<file path="src/rtl/bless_pkg.sv">
// Shared BLESS flit definitions: header field layout, widths and coordinate types.
package bless_pkg;
  localparam int FLIT_W  = 13;
  localparam int AGE_MAX = 15;
  localparam int AGE_W   = 4;
  localparam int V_BIT   = 12;
  localparam int SRC_HI  = 11;
  localparam int SRC_LO  = 8;
  localparam int DST_HI  = 7;
  localparam int DST_LO  = 4;
  localparam int AGE_HI  = 3;
  localparam int AGE_LO  = 0;

  typedef logic [1:0] coord_t;

  typedef struct packed {
    coord_t x;
    coord_t y;
  } node_t;

  typedef struct packed {
    node_t src;
    node_t dst;
  } hdr_t;

  function automatic logic [AGE_W-1:0] age_inc(input logic [AGE_W-1:0] age);
    return (age == AGE_W'(AGE_MAX)) ? age : age + AGE_W'(1);
  endfunction
endpackage

</file>
<file path="src/rtl/inj_fifo.sv">
// Circular header queue for the injection port; with BLESS_INJ_AGE_EN each slot
// carries a saturating age that advances on every prescaler tick.
module inj_fifo
  import bless_pkg::*;
#(
  parameter int DEPTH = 4,
  parameter int W     = 8
) (
  input  logic                         clock,
  input  logic                         reset_n,
  input  logic                         push,
  input  logic [W-1:0]                 push_data,
  input  logic                         pop,
`ifdef BLESS_INJ_AGE_EN
  input  logic                         tick,
  output logic [AGE_W-1:0]             head_age,
`endif
  output logic [W-1:0]                 head_data,
  output logic [$clog2(DEPTH+1)-1:0]   count
);
  localparam int PTRW = $clog2(DEPTH);

  logic [PTRW-1:0] rd_ptr;
  logic [PTRW-1:0] wr_ptr;
  logic [W-1:0]    data_q [DEPTH];

  always_ff @(posedge clock or negedge reset_n) begin
    if (!reset_n) begin
      rd_ptr <= '0;
      wr_ptr <= '0;
      count  <= '0;
    end else begin
      if (push) wr_ptr <= wr_ptr + 1'b1;
      if (pop)  rd_ptr <= rd_ptr + 1'b1;
      if (push && !pop)      count <= count + 1'b1;
      else if (pop && !push) count <= count - 1'b1;
    end
  end

  // Payload needs no reset: the top masks the head while the queue is empty.
  always_ff @(posedge clock) begin
    if (push) data_q[wr_ptr] <= push_data;
  end

  assign head_data = data_q[rd_ptr];

`ifdef BLESS_INJ_AGE_EN
  logic [AGE_W-1:0] age_q [DEPTH];

  // A slot written this cycle starts at 0 even on a tick; a popped head
  // leaves with the age it showed, since the tick lands only at the edge.
  always_ff @(posedge clock or negedge reset_n) begin
    if (!reset_n) begin
      for (int i = 0; i < DEPTH; i++) age_q[i] <= '0;
    end else begin
      for (int i = 0; i < DEPTH; i++) begin
        if (push && (wr_ptr == PTRW'(i))) age_q[i] <= '0;
        else if (tick)                    age_q[i] <= age_inc(age_q[i]);
      end
    end
  end

  assign head_age = age_q[rd_ptr];
`endif
endmodule

</file>
<file path="src/rtl/bless_flit_inject.sv">
// BLESS injection queue: checks local requests, builds {valid,src,dst,age} headers
// and presents the oldest one to the router. Aging is enabled by BLESS_INJ_AGE_EN.
module bless_flit_inject
  import bless_pkg::*;
#(
  parameter int DEPTH      = 4,
  parameter int AGE_PERIOD = 8
) (
  input  logic                         clock,
  input  logic                         reset_n,
  input  logic [1:0]                   addrx,
  input  logic [1:0]                   addry,
  input  logic [1:0]                   addrx_max,
  input  logic [1:0]                   addry_max,
  input  logic                         req_valid,
  input  logic [1:0]                   req_dstx,
  input  logic [1:0]                   req_dsty,
  output logic                         req_ready,
  output logic                         req_err,
  output logic [FLIT_W-1:0]            inj_flit,
  input  logic                         inj_ready,
  output logic [$clog2(DEPTH+1)-1:0]   level
);
  localparam int CW = $clog2(DEPTH+1);

  node_t            own;
  node_t            dst;
  hdr_t             push_hdr;
  hdr_t             head_hdr;
  logic [AGE_W-1:0] head_age;
  logic             handshake;
  logic             bad_dst;
  logic             push;
  logic             pop;
  logic             occupied;

  assign own       = '{x: addrx, y: addry};
  assign dst       = '{x: req_dstx, y: req_dsty};
  assign push_hdr  = '{src: own, dst: dst};

  assign occupied  = (level != '0);
  assign req_ready = (level < CW'(DEPTH));
  assign handshake = req_valid && req_ready;
  assign bad_dst   = (dst == own) || (req_dstx > addrx_max) || (req_dsty > addry_max);
  assign push      = handshake && !bad_dst;
  assign pop       = occupied && inj_ready;

  always_ff @(posedge clock or negedge reset_n) begin
    if (!reset_n) req_err <= 1'b0;
    else          req_err <= handshake && bad_dst;
  end

`ifdef BLESS_INJ_AGE_EN
  localparam int PW = (AGE_PERIOD > 1) ? $clog2(AGE_PERIOD) : 1;

  logic [PW-1:0] pre_q;
  logic          tick;

  assign tick = (pre_q == PW'(AGE_PERIOD - 1));

  always_ff @(posedge clock or negedge reset_n) begin
    if (!reset_n)  pre_q <= '0;
    else if (tick) pre_q <= '0;
    else           pre_q <= pre_q + 1'b1;
  end
`else
  logic unused_cfg;
  assign unused_cfg = (AGE_PERIOD == 0);
  assign head_age   = '0;
`endif

  inj_fifo #(
    .DEPTH (DEPTH),
    .W     ($bits(hdr_t))
  ) u_fifo (
    .clock     (clock),
    .reset_n   (reset_n),
    .push      (push),
    .push_data (push_hdr),
    .pop       (pop),
`ifdef BLESS_INJ_AGE_EN
    .tick      (tick),
    .head_age  (head_age),
`endif
    .head_data (head_hdr),
    .count     (level)
  );

  always_comb begin
    inj_flit = '0;
    if (occupied) begin
      inj_flit[V_BIT]           = 1'b1;
      inj_flit[SRC_HI:SRC_LO]   = head_hdr.src;
      inj_flit[DST_HI:DST_LO]   = head_hdr.dst;
      inj_flit[AGE_HI:AGE_LO]   = head_age;
    end
  end
endmodule

</file>
<file path="config.mk">
export PLATFORM = asap7
export DESIGN_NAME = bless_flit_inject
export DESIGN_NICKNAME = d
export VERILOG_FILES = /design/src/rtl/bless_pkg.sv /design/src/rtl/inj_fifo.sv /design/src/rtl/bless_flit_inject.sv
export SDC_FILE = /design/constraint.sdc
export NUM_CORES = 1
export LEC_CHECK = 0
export BUFFER_PORTS_ARGS = -buffer_cell BUFx2_ASAP7_75t_R
export CAP_MARGIN = 0
export CORE_ASPECT_RATIO = 1.1
export CORE_UTILIZATION = 30
export CORNER = TC
export CTS_BUF_LIST = BUFx16f_ASAP7_75t_R
export DETAILED_ROUTE_END_ITERATION = 7
export PLACE_DENSITY = 0.58
export SYNTH_ARGS = -nofsm -noshare
export SYNTH_HDL_FRONTEND = slang
export SYNTH_SLANG_ARGS = --single-unit
</file>
<file path="constraint.sdc">
# times in ps, capacitances in fF
create_clock -name clock -period 416 [get_ports clock]
set_clock_uncertainty 5 [all_clocks]
set_input_delay 41.6 -clock clock [delete_from_list [all_inputs] [get_ports clock]]
set_output_delay 41.6 -clock clock [all_outputs]
set_load 2 [all_outputs]
</file>
# Word-level counts from Yosys, hierarchy flattened
# Memory sizes are Yosys's and may differ from the RTL's.
# Index checks and enable logic that the tools add are counted.
# W data, S select, Z words.
# word_totals
register_bits	8
output_inout_bits	18
ramBits	32
n_memories	1
wordCells	31
inputBits	16
# op_classes
addsub	4
mux	5
magnitude_cmp	3
n_reduce_logical	13
eq_ne	1
# memory_table
name	depth	word_bits	read_ports	rd_ports_with_merged_regs	wr	line_no	source
u_fifo.data_q	4	8	1	0	1	inj_fifo.sv:25	logic [W-1:0] data_q [DEPTH];
# ops
operator	count
$mux W13	1
$logic_and A1 B1 Y1	6
$mux W3	2
$add A2 B1 Y2 const B	2
$eq A4 B4 Y1	1
$gt A2 B2 Y1	2
$add A3 B1 Y3 const B	1
$logic_not A1 Y1	3
$lt A3 B3 Y1 const B	1
$reduce_bool A3 Y1	1
$sub A3 B1 Y3 const B	1
$logic_or A1 B1 Y1	2
$mux W1	2
$reduce_bool A2 Y1	1

# Logic depth before layout (Yosys ltp)
# Gate-level depths: netlist (run 1).
# logic_depth
depth_word	9
mapped_depth	9
mapped_depth_nobuf	8

# Modules after synthesis
# Synthesis (run 1) repeated with hierarchy kept, for this count alone.
# unflattened
cells_unflattened	230
hier_area_um2	30.326
# modules_own_cells
mod	seq_area_each_um2	cells_each	instances	area_per_inst_um2
inj_fifo	11.985	192	1	26.608
bless_flit_inject	0.379	38	1	3.718

# Least setup slack after synthesis (run 1)
# No wires, ideal clock.
# synth_path
path_type	reg-to-reg
startpoint	register u_fifo.count[2]
endpoint	register u_fifo.count[1]
path_stages_with_launch	9
setup_time_ps	22.2
period_less_slack_ps	382.6
t_required_ps	388.8
path_slack_ps	33.4
t_arrival_ps	355.4
path_buffers	2
path_cell_list	DFFASRHQNx1 > NAND2x1 > BUFx2 > BUFx2 > OR3x1 > FAx1 > AND3x1 > OAI21x1 > AND4x1
# synth_via
elab_chain_len	6
word_cells_on_any_way	11
classes_between	1 x order compare; 1 x mux; 9 x reduce/logical
# synth_lines
element	line_no	source
start: declaration	inj_fifo.sv:19	output logic [$clog2(DEPTH+1)-1:0] count
start signal: assignment	inj_fifo.sv:35	if (push && !pop) count <= count + 1'b1;
start signal: assignment	inj_fifo.sv:36	else if (pop && !push) count <= count - 1'b1;
$lt A3 B3 Y1	bless_flit_inject.sv:42	assign req_ready = (level < CW'(DEPTH));
$logic_and A1 B1 Y1	bless_flit_inject.sv:43	assign handshake = req_valid && req_ready;
$logic_and A1 B1 Y1	bless_flit_inject.sv:45	assign push = handshake && !bad_dst;
$logic_not A1 Y1	inj_fifo.sv:36	
$logic_and A1 B1 Y1	inj_fifo.sv:36	
$reduce_bool A2 Y1 (no source line)	--	
# Parallel ways exist; a longest one is shown, timed or not.
# A chain may end at the register's enable or synchronous reset.

# Worst setup path in the final report (run 1)
# layout_path
startpoint	register u_fifo.rd_ptr[1]
endpoint	output port inj_flit[6]
# layout_via
elab_chain_len	2
# layout_lines
element	line_no	source
start: declaration	inj_fifo.sv:23	logic [PTRW-1:0] rd_ptr;
start signal: assignment	inj_fifo.sv:34	if (pop) rd_ptr <= rd_ptr + 1'b1;
$mem_v2 Z4 W8	--	
$mux W13	bless_flit_inject.sv:91	if (occupied) begin
end: declaration	bless_flit_inject.sv:20	output logic [FLIT_W-1:0] inj_flit,
# Every way passes these cells.

==> impl_metrics.yaml, run 1 <==
status:
  status: "finished, final reports clean"
routing:
  ant_nets: 0
  wl_per_cell_um: 1.87
  routed_wl_um: 682
  vias: 2298
  via_per_inst: 6.31
  dr.pass1.iters: 3
  first_iter_violations: 73
  drcViolationCount: 0
synthesis:
  syn_avg_cell_area_sq_um: 0.130
  yosysUniqueCellTypes: 26
  synth_area_sq_um: 33.1
  synth-seq-cells: 40
  yosys_warnings: 1
  syn-instance-count: 255
  ys_seq_area_frac: 0.374
setup_path:
  start_kind: "flip-flop"
  crit_type: "flip-flop to output pin"
  worstSetupEndpointType: "output pin"
  max_stage_delay_ps: 83
  cpMaxStageDelayCell: "DFFASRHQNx1"
  cp-startpoint: "u_fifo.rd_ptr[1]$_DFFE_PN0P_"
  cp.required_ps: 369
  r2r-start: "u_fifo.count[2]$_DFFE_PN0P_"
  cp_cell_sequence: "INVx1, OA211x2, OA21x2, BUFx2"
  crit_fanout: 9
  arrival_ps: 279
power_and_ir_drop:
  power_mw: 0.741
  p_int_mw: 0.478
  power_frac_seq: 0.354
  p_sw_frac: 0.355
  p_switching_mw: 0.263
  combPwrFrac: 0.466
  p_per_area_nw_per_um2: 19300
  ir_drop_mv: 5.20
  clkPwrFrac: 0.179
  power.leakage_nw: 28.2
sta:
  rsz0062_at_grt: "no"
  tightest_slew_ps: 157
  setup_viol: 0
  finalHoldViolCount: 0
  slew_headroom: 0.510
  fin_crit_sh: 0.783
  setup_tns_ps: 0
  max_freq_mhz: 3070
  slew_violations: 0
  setup_slack_ps: 90.2
  final.min_clock_period_ps: 326
clocking:
  postCtsSetupBuffers: 0
  clkSinkCount: 40
  root_buffer: "BUFx16f"
  cts_buffers: 5
  cts_resized: 0
  cts-hold-fix-buffers: 1
  cts_buffer_depth: 2
  clk_pin_slew_ps: 11
  clock_latency_ps: 41
  cts_tree: "built"
  htree_levels: 2
finish:
  multi_input_area_sq_um: 17.3
  layout_commonest_cell: "OR4x1"
  diodes: 0
  n_fill_cell: 532
  final_area_sq_um: 38.4
  nets: 300
  area_growth_pct: 16.1
  fin_cells: 364
  most-common-layout-cells: "OR4x1 (37), INVx1 (35), OA21x2 (32), DFFHQNx1 (32), BUFx2 (30)"
  regArea_sq_um: 12.4
  drive_gt1_frac: 0.370
global_route:
  grt_pass1_vias: 2083
  grt_overflow: 0
  grt_pass1_wl_um: 1070
  grt_max_degree: 50
  track_usage: 0.0549
floorplanning:
  num_rows: 40
  top_level_ports: 34
  die_x_um: 12.0
  core-area_sq_um: 107
  die_h_um: 13.0
  die-area_sq_um: 156
  initial_core_util: 0.308
placed_design:
  dp_slack_ps: 74.0
  gp_congestion: 0.522
  dp_hpwl_um: 463
  place_inst: 355
  placed_area_sq_um: 36.6
  port_buffers: 29
hold_path:
  hold_class: "input pin to asynchronous set/reset pin"
run:
  max-cap-violations: 0
==> layer usage <==
metal	GRT usage	wire length [um]	up-vias
M1	-	-	909
M2	0.132	299	1263
M3	0.0993	317	105
M4	0.0176	44	21
M5	0.0217	21	0
M6	0	0	0
M7	0	0	-
==> sequential cells by signal, indices dropped and copies added (netlist names) <==
name           flops
u_fifo.data_q     32
u_fifo.count       3
u_fifo.rd_ptr      2
req_err            1
u_fifo.wr_ptr      2
==> logic make-up after synthesis <==
family / Yosys count / synth area share
compound gates: 66 / 0.221
fa+ha+maj: 1 / 0.00617
simple gates: 81 / 0.261
buf+inv: 58 / 0.0996
flops: 40 / 0.374
other cells: 2 / 0.00264
xor+xnor: 7 / 0.0361
==> worst paths after layout <==
| check | endpoint | slack [ps] | cells past startpoint |
|---|---|---|---|
| worst max-delay path | inj_flit[6] | 90 | 4 |
| worst min-delay path | u_fifo.count[0]$_DFFE_PN0P_ | 9 | 2 |
| worst max register to register | u_fifo.count[1]$_DFFE_PN0P_ | 93 | 7 |
| worst min register to register | u_fifo.data_q[0][3]$_DFFE_PP_ | 48 | 1 |
| max in group asynchronous | req_err$_DFF_PN0_ | 383 | 2 |
| min in group clock | req_err$_DFF_PN0_ | 16 | 2 |
==> synthesized netlist by cell type (all sizes together) <==
cell type   n  area (sq um)
FA          1         0.204
DFFHQN     32          9.33
AND3        3         0.262
NOR3        4          1.17
OR4        37          3.78
BUF        23          1.76
OA21       32          3.27
INV        35          1.53
OAI22       2         0.292
NAND3       2         0.321
AND2        5         0.437
OR2         3         0.262
NAND2      22          1.92
OA211      16          1.87
TIELO       1        0.0437
AO221       1         0.160
OR3         2         0.175
AO21        1        0.0875
XNOR2       7          1.20
AND4        3         0.306
TIEHI       1        0.0437
DFFASRHQN   8          3.03
OAI21      14          1.63
==> cell type report <==
class                           count  area share
Clock buffer                        5      0.0417
Clock inverter                      3     0.00493
Inverter                           35      0.0398
Multi-Input combinational cell    155       0.451
Sequential cell                    40       0.322
Tap cell                           80      0.0607
Tie cell                           12      0.0137
Timing Repair Buffer               34      0.0660
==> power by group through the flow <==
| stage | logic [mW] | registers [mW] | clock network, mW |
|---|---|---|---|
| 2_1_floorplan | 0.297 | 0.259 | 0 |
| 3_3_place_gp | 0.347 | 0.266 | 0 |
| 3_5_place_dp | 0.349 | 0.266 | 0 |
| 4_1_cts | 0.350 | 0.263 | 0.135 |
| 5_1_grt | 0.365 | 0.266 | 0.138 |
| 6_report | 0.346 | 0.262 | 0.133 |
==> critical path, delay by kind of cell, from the launching register on <==
family	cells	cell delay, ps
buffers and inverters	2	72
flip-flops	1	83
AO/OA/AOI/OAI	2	82
==> metrics by stage <==
stage / utilization / hold slack, ps
after floorplan: - / 15.4
after global placement: 0.341 / 37.2
final: 0.358 / 9.39
after CTS: 0.358 / 8.91
after detailed placement: 0.341 / 37.7
after global routing: 0.358 / 10.8
Power figures use the tool's default switching activity.
==> run 2, diff against run 1 <==
--- a/config.mk
+++ b/config.mk
@@ -5,6 +5,7 @@
 export SDC_FILE = /design/constraint.sdc
 export NUM_CORES = 1
 export LEC_CHECK = 0
+export ABC_AREA = 1
 export BUFFER_PORTS_ARGS = -buffer_cell BUFx2_ASAP7_75t_R
 export CAP_MARGIN = 0
 export CORE_ASPECT_RATIO = 1.1
==> constraint.sdc (replaced) <==
# times in ps, capacitances in fF
create_clock -name clock -period 302 [get_ports clock]
set_clock_uncertainty 5 [all_clocks]
set_input_delay 30.2 -clock clock [delete_from_list [all_inputs] [get_ports clock]]
set_output_delay 30.2 -clock clock [all_outputs]
set_load 2 [all_outputs]
==> run 2 against run 1 <==
Effect of this change: non-clock buffer count grew 14; sequential share of layout area decreased by 1.4 points; first-iteration DRC count down 38%; combinational power grew 19%; worst hold slack better by 5.0 ps; synthesized cell count shrank 0.39%; utilization shrank 0.61 points; via count down 9.2%; critical path depth increased by 2.
==> impl_metrics.yaml, run 2 <==
setup_path:
  cpMaxStageDelayCell: "DFFASRHQNx1"
  start_kind: "flip-flop"
  worst-path-stages: 6
  reg2reg_depth: 7
  crit_fanout: 9
  crit_buf_inv: 3
  cp.required_ps: 267
  crit_top_cell: "AO21x1"
  worstSetupEndpointType: "output pin"
  cp-startpoint: "u_fifo.rd_ptr[1]$_DFFE_PN0P_"
  path_delay_family: "buffers and inverters"
  r2r-start: "u_fifo.count[0]$_DFFE_PN0P_"
  arrival_ps: 244
  r2r_setup_slack_ps: 25
  crit_type: "flip-flop to output pin"
  max_stage_delay_ps: 58
  cp_cell_sequence: "INVx1, BUFx3, AO21x1, AO21x1, AOI21x1, BUFx2"
clocking:
  clk_pin_slew_ps: 11
  cts_tree: "built"
  htree_levels: 2
  clock_latency_ps: 40
  cts_buffer_depth: 2
  clkSinkCount: 40
  postCtsSetupBuffers: 0
  cts_resized: 0
  cts-hold-fix-buffers: 2
  cts_buffers: 5
  root_buffer: "BUFx16f"
routing:
  ant_nets: 0
  routed_wl_um: 593
  wl_per_cell_um: 1.58
  vias: 2087
  drcViolationCount: 0
  dr.pass1.iters: 2
  via_per_inst: 5.55
  first_iter_violations: 45
synthesis:
  yosysUniqueCellTypes: 26
  ys_seq_area_frac: 0.350
  synth_top_area_frac: 0.264
  synth_ff_type: "DFFHQNx1"
  syn-instance-count: 254
  synth-seq-cells: 40
  synthMostInstantiatedCell: "OAI21x1"
  synth_commonest_cells: "OAI21x1 (37), NAND2x1 (35), AO21x1 (33)"
  yosys_warnings: 1
  synthTopCellsByArea: "DFFHQNx1 (26%), OAI21x1 (12%), NAND2x1 (8.7%)"
  synth_area_sq_um: 35.4
  yosys.area.top_type: "DFFHQNx1"
  syn_avg_cell_area_sq_um: 0.139
  async_flop_share: 0.200
placed_design:
  dp_hpwl_um: 466
  gp_congestion: 0.506
  port_buffers: 29
  place_inst: 367
finish:
  top_register: "u_fifo.data_q"
  nets: 311
  most-common-layout-cells: "OAI21x1 (37), NAND2x1 (35), AO21x1 (33)"
  utilization: 0.352
  largest_reg_flops: 32
  layout_commonest_cell: "OAI21x1"
  area_growth_pct: 13.7
  diodes: 0
  reg.largest.list: "u_fifo.data_q (32), u_fifo.count (3)"
  fin_cells: 376
  drive_gt1_frac: 0.289
sta:
  tightest_slew_ps: 66.6
  slew_headroom: 0.792
  final.min_clock_period_ps: 279
  max_freq_mhz: 3590
  slew_violations: 0
  rsz0062_at_grt: "no"
  setup_viol: 0
  setup_tns_ps: 0
  finalHoldViolCount: 0
  fin_crit_sh: 0.923
floorplanning:
  top_level_ports: 34
  die_h_um: 13.4
  initial_core_util: 0.310
  die-area_sq_um: 165
  core-area_sq_um: 114
  num_rows: 41
  die_x_um: 12.4
global_route:
  grt_overflow: 0
  grt_pass1_wl_um: 979
  grt_pass1_vias: 2039
  track_usage: 0.0470
  grt_max_degree: 17
power_and_ir_drop:
  power_mw: 0.956
  power_frac_seq: 0.379
  power.leakage_nw: 31.5
  p_sw_frac: 0.348
  clkPwrFrac: 0.190
  p_int_mw: 0.623
  combPwrFrac: 0.431
  ir_drop_mv: 6.85
  p_per_area_nw_per_um2: 23800
  p_switching_mw: 0.333
hold_path:
  hold_class: "input pin to asynchronous set/reset pin"
run:
  max-cap-violations: 0
status:
  status: "finished, final reports clean"
-- run 2: path summary, 6_finish.rpt --
kind,end
setup / recovery,inj_flit[9]
hold / removal,u_fifo.count[0]$_DFFE_PN0P_
setup reg to reg,u_fifo.count[1]$_DFFE_PN0P_
hold reg to reg,u_fifo.data_q[3][5]$_DFFE_PP_
max in group asynchronous,u_fifo.rd_ptr[0]$_DFFE_PN0P_
min in group clock,u_fifo.data_q[3][6]$_DFFE_PP_
-- run 2: logic make-up after synthesis --
group	Yosys count	synth area share
DFF	40	0.350
and+or+nand+nor	72	0.209
xor gates and xnor gates	13	0.0610
buffers and inverters	45	0.132
other	2	0.00247
adders and majority gates	1	0.00577
AOI/OAI and AO/OA	81	0.240
-- run 2: worst register-to-register path: stages, from the launching register on --
cell and delay [ps]:
DFFASRHQNx1 70, AND3x1 30, INVx3 10, NAND2x1 22, NAND3x2 36, FAx1 46, AO21x1 27, NAND2x1 14
-- run 2: power by group through the flow --
stage | sequential (mW) | clock, mW | combinational (mW)
final | 0.363 | 0.181 | 0.412
after global routing | 0.369 | 0.188 | 0.437
after CTS | 0.364 | 0.183 | 0.419
after detailed placement | 0.368 | 0 | 0.418
after global placement | 0.367 | 0 | 0.416
after floorplan | 0.367 | 0 | 0.332
-- run 2: stage by stage --
stage / cell area, sq um / worst slack (ps) / hold WS (ps)
after global placement: 38.3 / 28.8 / 26.3
after CTS: 40.2 / 20.2 / 15.1
after detailed placement: 38.3 / 22.6 / 26.8
after floorplan: 35.8 / 3.95 / 4.04
after global routing: 40.2 / 13.1 / 16.2
final: 40.2 / 23.3 / 14.4
-- run 2: layout make-up --
| cell class | count | area [sq um] |
|---|---|---|
| Clock buffer | 5 | 1.60 |
| Clock inverter | 2 | 0.146 |
| Fill cell | 559 | 74.0 |
| Inverter | 20 | 0.948 |
| Multi-Input combinational cell | 167 | 18.2 |
| Sequential cell | 40 | 12.4 |
| Tap cell | 82 | 2.39 |
| Tie cell | 12 | 0.525 |
| Timing Repair Buffer | 48 | 3.98 |
-- run 2: per-layer routing --
| metal | up-vias | routed length (um) | global-route usage |
|---|---|---|---|
| M1 | 856 | - | - |
| M2 | 1129 | 231 | 0.101 |
| M3 | 75 | 297 | 0.0958 |
| M4 | 27 | 44 | 0.0159 |
| M5 | 0 | 20 | 0.0167 |
| M6 | 0 | 0 | 0 |
| M7 | - | 0 | 0 |
==> run 3, diff against run 2 <==
--- a/config.mk
+++ b/config.mk
@@ -8,12 +8,11 @@
 export ABC_AREA = 1
 export BUFFER_PORTS_ARGS = -buffer_cell BUFx2_ASAP7_75t_R
 export CAP_MARGIN = 0
-export CORE_ASPECT_RATIO = 1.1
-export CORE_UTILIZATION = 30
+export CORE_UTILIZATION = 40
 export CORNER = TC
 export CTS_BUF_LIST = BUFx16f_ASAP7_75t_R
 export DETAILED_ROUTE_END_ITERATION = 7
-export PLACE_DENSITY = 0.58
+export PLACE_DENSITY = 0.69
 export SYNTH_ARGS = -nofsm -noshare
 export SYNTH_HDL_FRONTEND = slang
 export SYNTH_SLANG_ARGS = --single-unit
==> run 3 against run 2 <==
Effect of this change: global-route usage is 0.71 points higher; clock power is 17% higher; critical endpoint is now u_fifo.count[1]$_DFFE_PN0P_; cell count is 3.7% lower; design area down 0.33%; wire length fell by 8.4%; first-iteration DRC count down 62%; register-to-register slack lost 4 ps.
==> impl_metrics.yaml, run 3 (synthesis results as in run 2) <==
status:
  status: "finished, final reports clean"
global_route:
  track_usage: 0.0541
  grt_pass1_wl_um: 904
  grt_pass1_vias: 1950
  grt_overflow: 0
  grt_max_degree: 17
setup_path:
  crit_type: "flip-flop to flip-flop"
  cp.required_ps: 320
  worstSetupEndpointType: "flip-flop"
  start_kind: "flip-flop"
  r2r_setup_slack_ps: 21
  arrival_ps: 299
  crit_fanout: 5
hold_path:
  hold_class: "input pin to asynchronous set/reset pin"
sta:
  max_freq_mhz: 3560
  slew_headroom: 0.781
  finalHoldViolCount: 0
  fin_crit_sh: 0.930
  final.min_clock_period_ps: 281
  setup_slack_ps: 21.1
  slew_violations: 0
  tightest_slew_ps: 70.0
  setup_tns_ps: 0
  rsz0062_at_grt: "no"
  setup_viol: 0
finish:
  top_register: "u_fifo.data_q"
  multi_input_area_sq_um: 18.2
  nets: 310
  regArea_sq_um: 12.4
  most-common-layout-cells: "OAI21x1 (37), NAND2x1 (35), AO21x1 (33)"
  reg.largest.list: "u_fifo.data_q (32), u_fifo.count (3)"
  utilization: 0.467
  diodes: 0
  layout_commonest_cell: "OAI21x1"
  drive_gt1_frac: 0.289
  area_growth_pct: 13.3
  final_area_sq_um: 40.1
  n_fill_cell: 459
  largest_reg_flops: 32
clocking:
  htree_levels: 2
  cts_tree: "built"
  postCtsSetupBuffers: 0
  clk_pin_slew_ps: 11
  cts_buffer_depth: 2
  cts_buffers: 5
  root_buffer: "BUFx16f"
  clkSinkCount: 40
  clock_latency_ps: 40
floorplanning:
  die_x_um: 11.4
  top_level_ports: 34
  core-area_sq_um: 85.8
  initial_core_util: 0.412
  die_h_um: 11.4
  num_rows: 34
  die-area_sq_um: 130
routing:
  dr.pass1.iters: 2
  via_per_inst: 5.72
  vias: 2069
  ant_nets: 0
  first_iter_violations: 17
  wl_per_cell_um: 1.50
  drcViolationCount: 0
  routed_wl_um: 543
placed_design:
  placed_area_sq_um: 37.8
  dp_slack_ps: 21.0
  gp_congestion: 0.502
  dp_hpwl_um: 425
  port_buffers: 29
power_and_ir_drop:
  ir_drop_mv: 6.85
  power.leakage_nw: 32.0
  p_per_area_nw_per_um2: 24600
run:
  max-cap-violations: 0
[run 3: worst max-delay path, stage by stage (launching register included)]
cell and delay (ps):
DFFASRHQNx1 69, AND3x1 30, INVx3 11, NAND2x1 22, NAND3x2 35, FAx1 49, AO21x1 28, NAND2x1 12
[run 3: final cells by class]
| class | instances | share of cell area |
|---|---|---|
| Multi-Input combinational cell | 167 | 0.455 |
| Sequential cell | 40 | 0.309 |
| Timing Repair Buffer | 47 | 0.0972 |
| Tap cell | 68 | 0.0495 |
| Clock buffer | 6 | 0.0481 |
| Inverter | 20 | 0.0237 |
| Tie cell | 12 | 0.0131 |
| Clock inverter | 2 | 0.00473 |
[run 3: worst paths after layout]
kind	startpoint	depth (start not counted)	endpoint
max in group asynchronous	reset_n	3	u_fifo.rd_ptr[1]$_DFFE_PN0P_
max	u_fifo.count[0]$_DFFE_PN0P_	7	u_fifo.count[1]$_DFFE_PN0P_
min in group clock	addrx[0]	3	u_fifo.data_q[3][6]$_DFFE_PP_
min reg2reg	u_fifo.data_q[1][7]$_DFFE_PP_	1	u_fifo.data_q[1][7]$_DFFE_PP_
min	reset_n	3	u_fifo.count[2]$_DFFE_PN0P_
max reg2reg	u_fifo.count[0]$_DFFE_PN0P_	7	u_fifo.count[1]$_DFFE_PN0P_
[run 3: where the power goes]
part	switching [mW]	total [mW]	internal, mW
registers	0.0601	0.363	0.303
clock network	0.0701	0.211	0.141
logic	0.209	0.412	0.203
[run 3: stage by stage]
stage	total power [mW]	cells	hold WS [ps]
floorplan	0.699	264	4.04
global placement	0.779	352	25.9
detailed placement	0.784	352	26.1
CTS	0.993	362	13.3
global route	1.02	362	14.3
finish	0.986	362	13.4
[run 3: per-layer routing]
| layer | routed length (um) | GRT usage |
|---|---|---|
| M2 | 213 | 0.116 |
| M3 | 262 | 0.107 |
| M4 | 46 | 0.0201 |
| M5 | 20 | 0.0215 |
| M6 | 0 | 0 |
| M7 | 0 | 0 |
[run 3: what timing repair did]
item                      4_1_cts  5_1_grt
hold buffers                    2        0
gates resized for setup         0        0
hold endpoints to repair        8        0
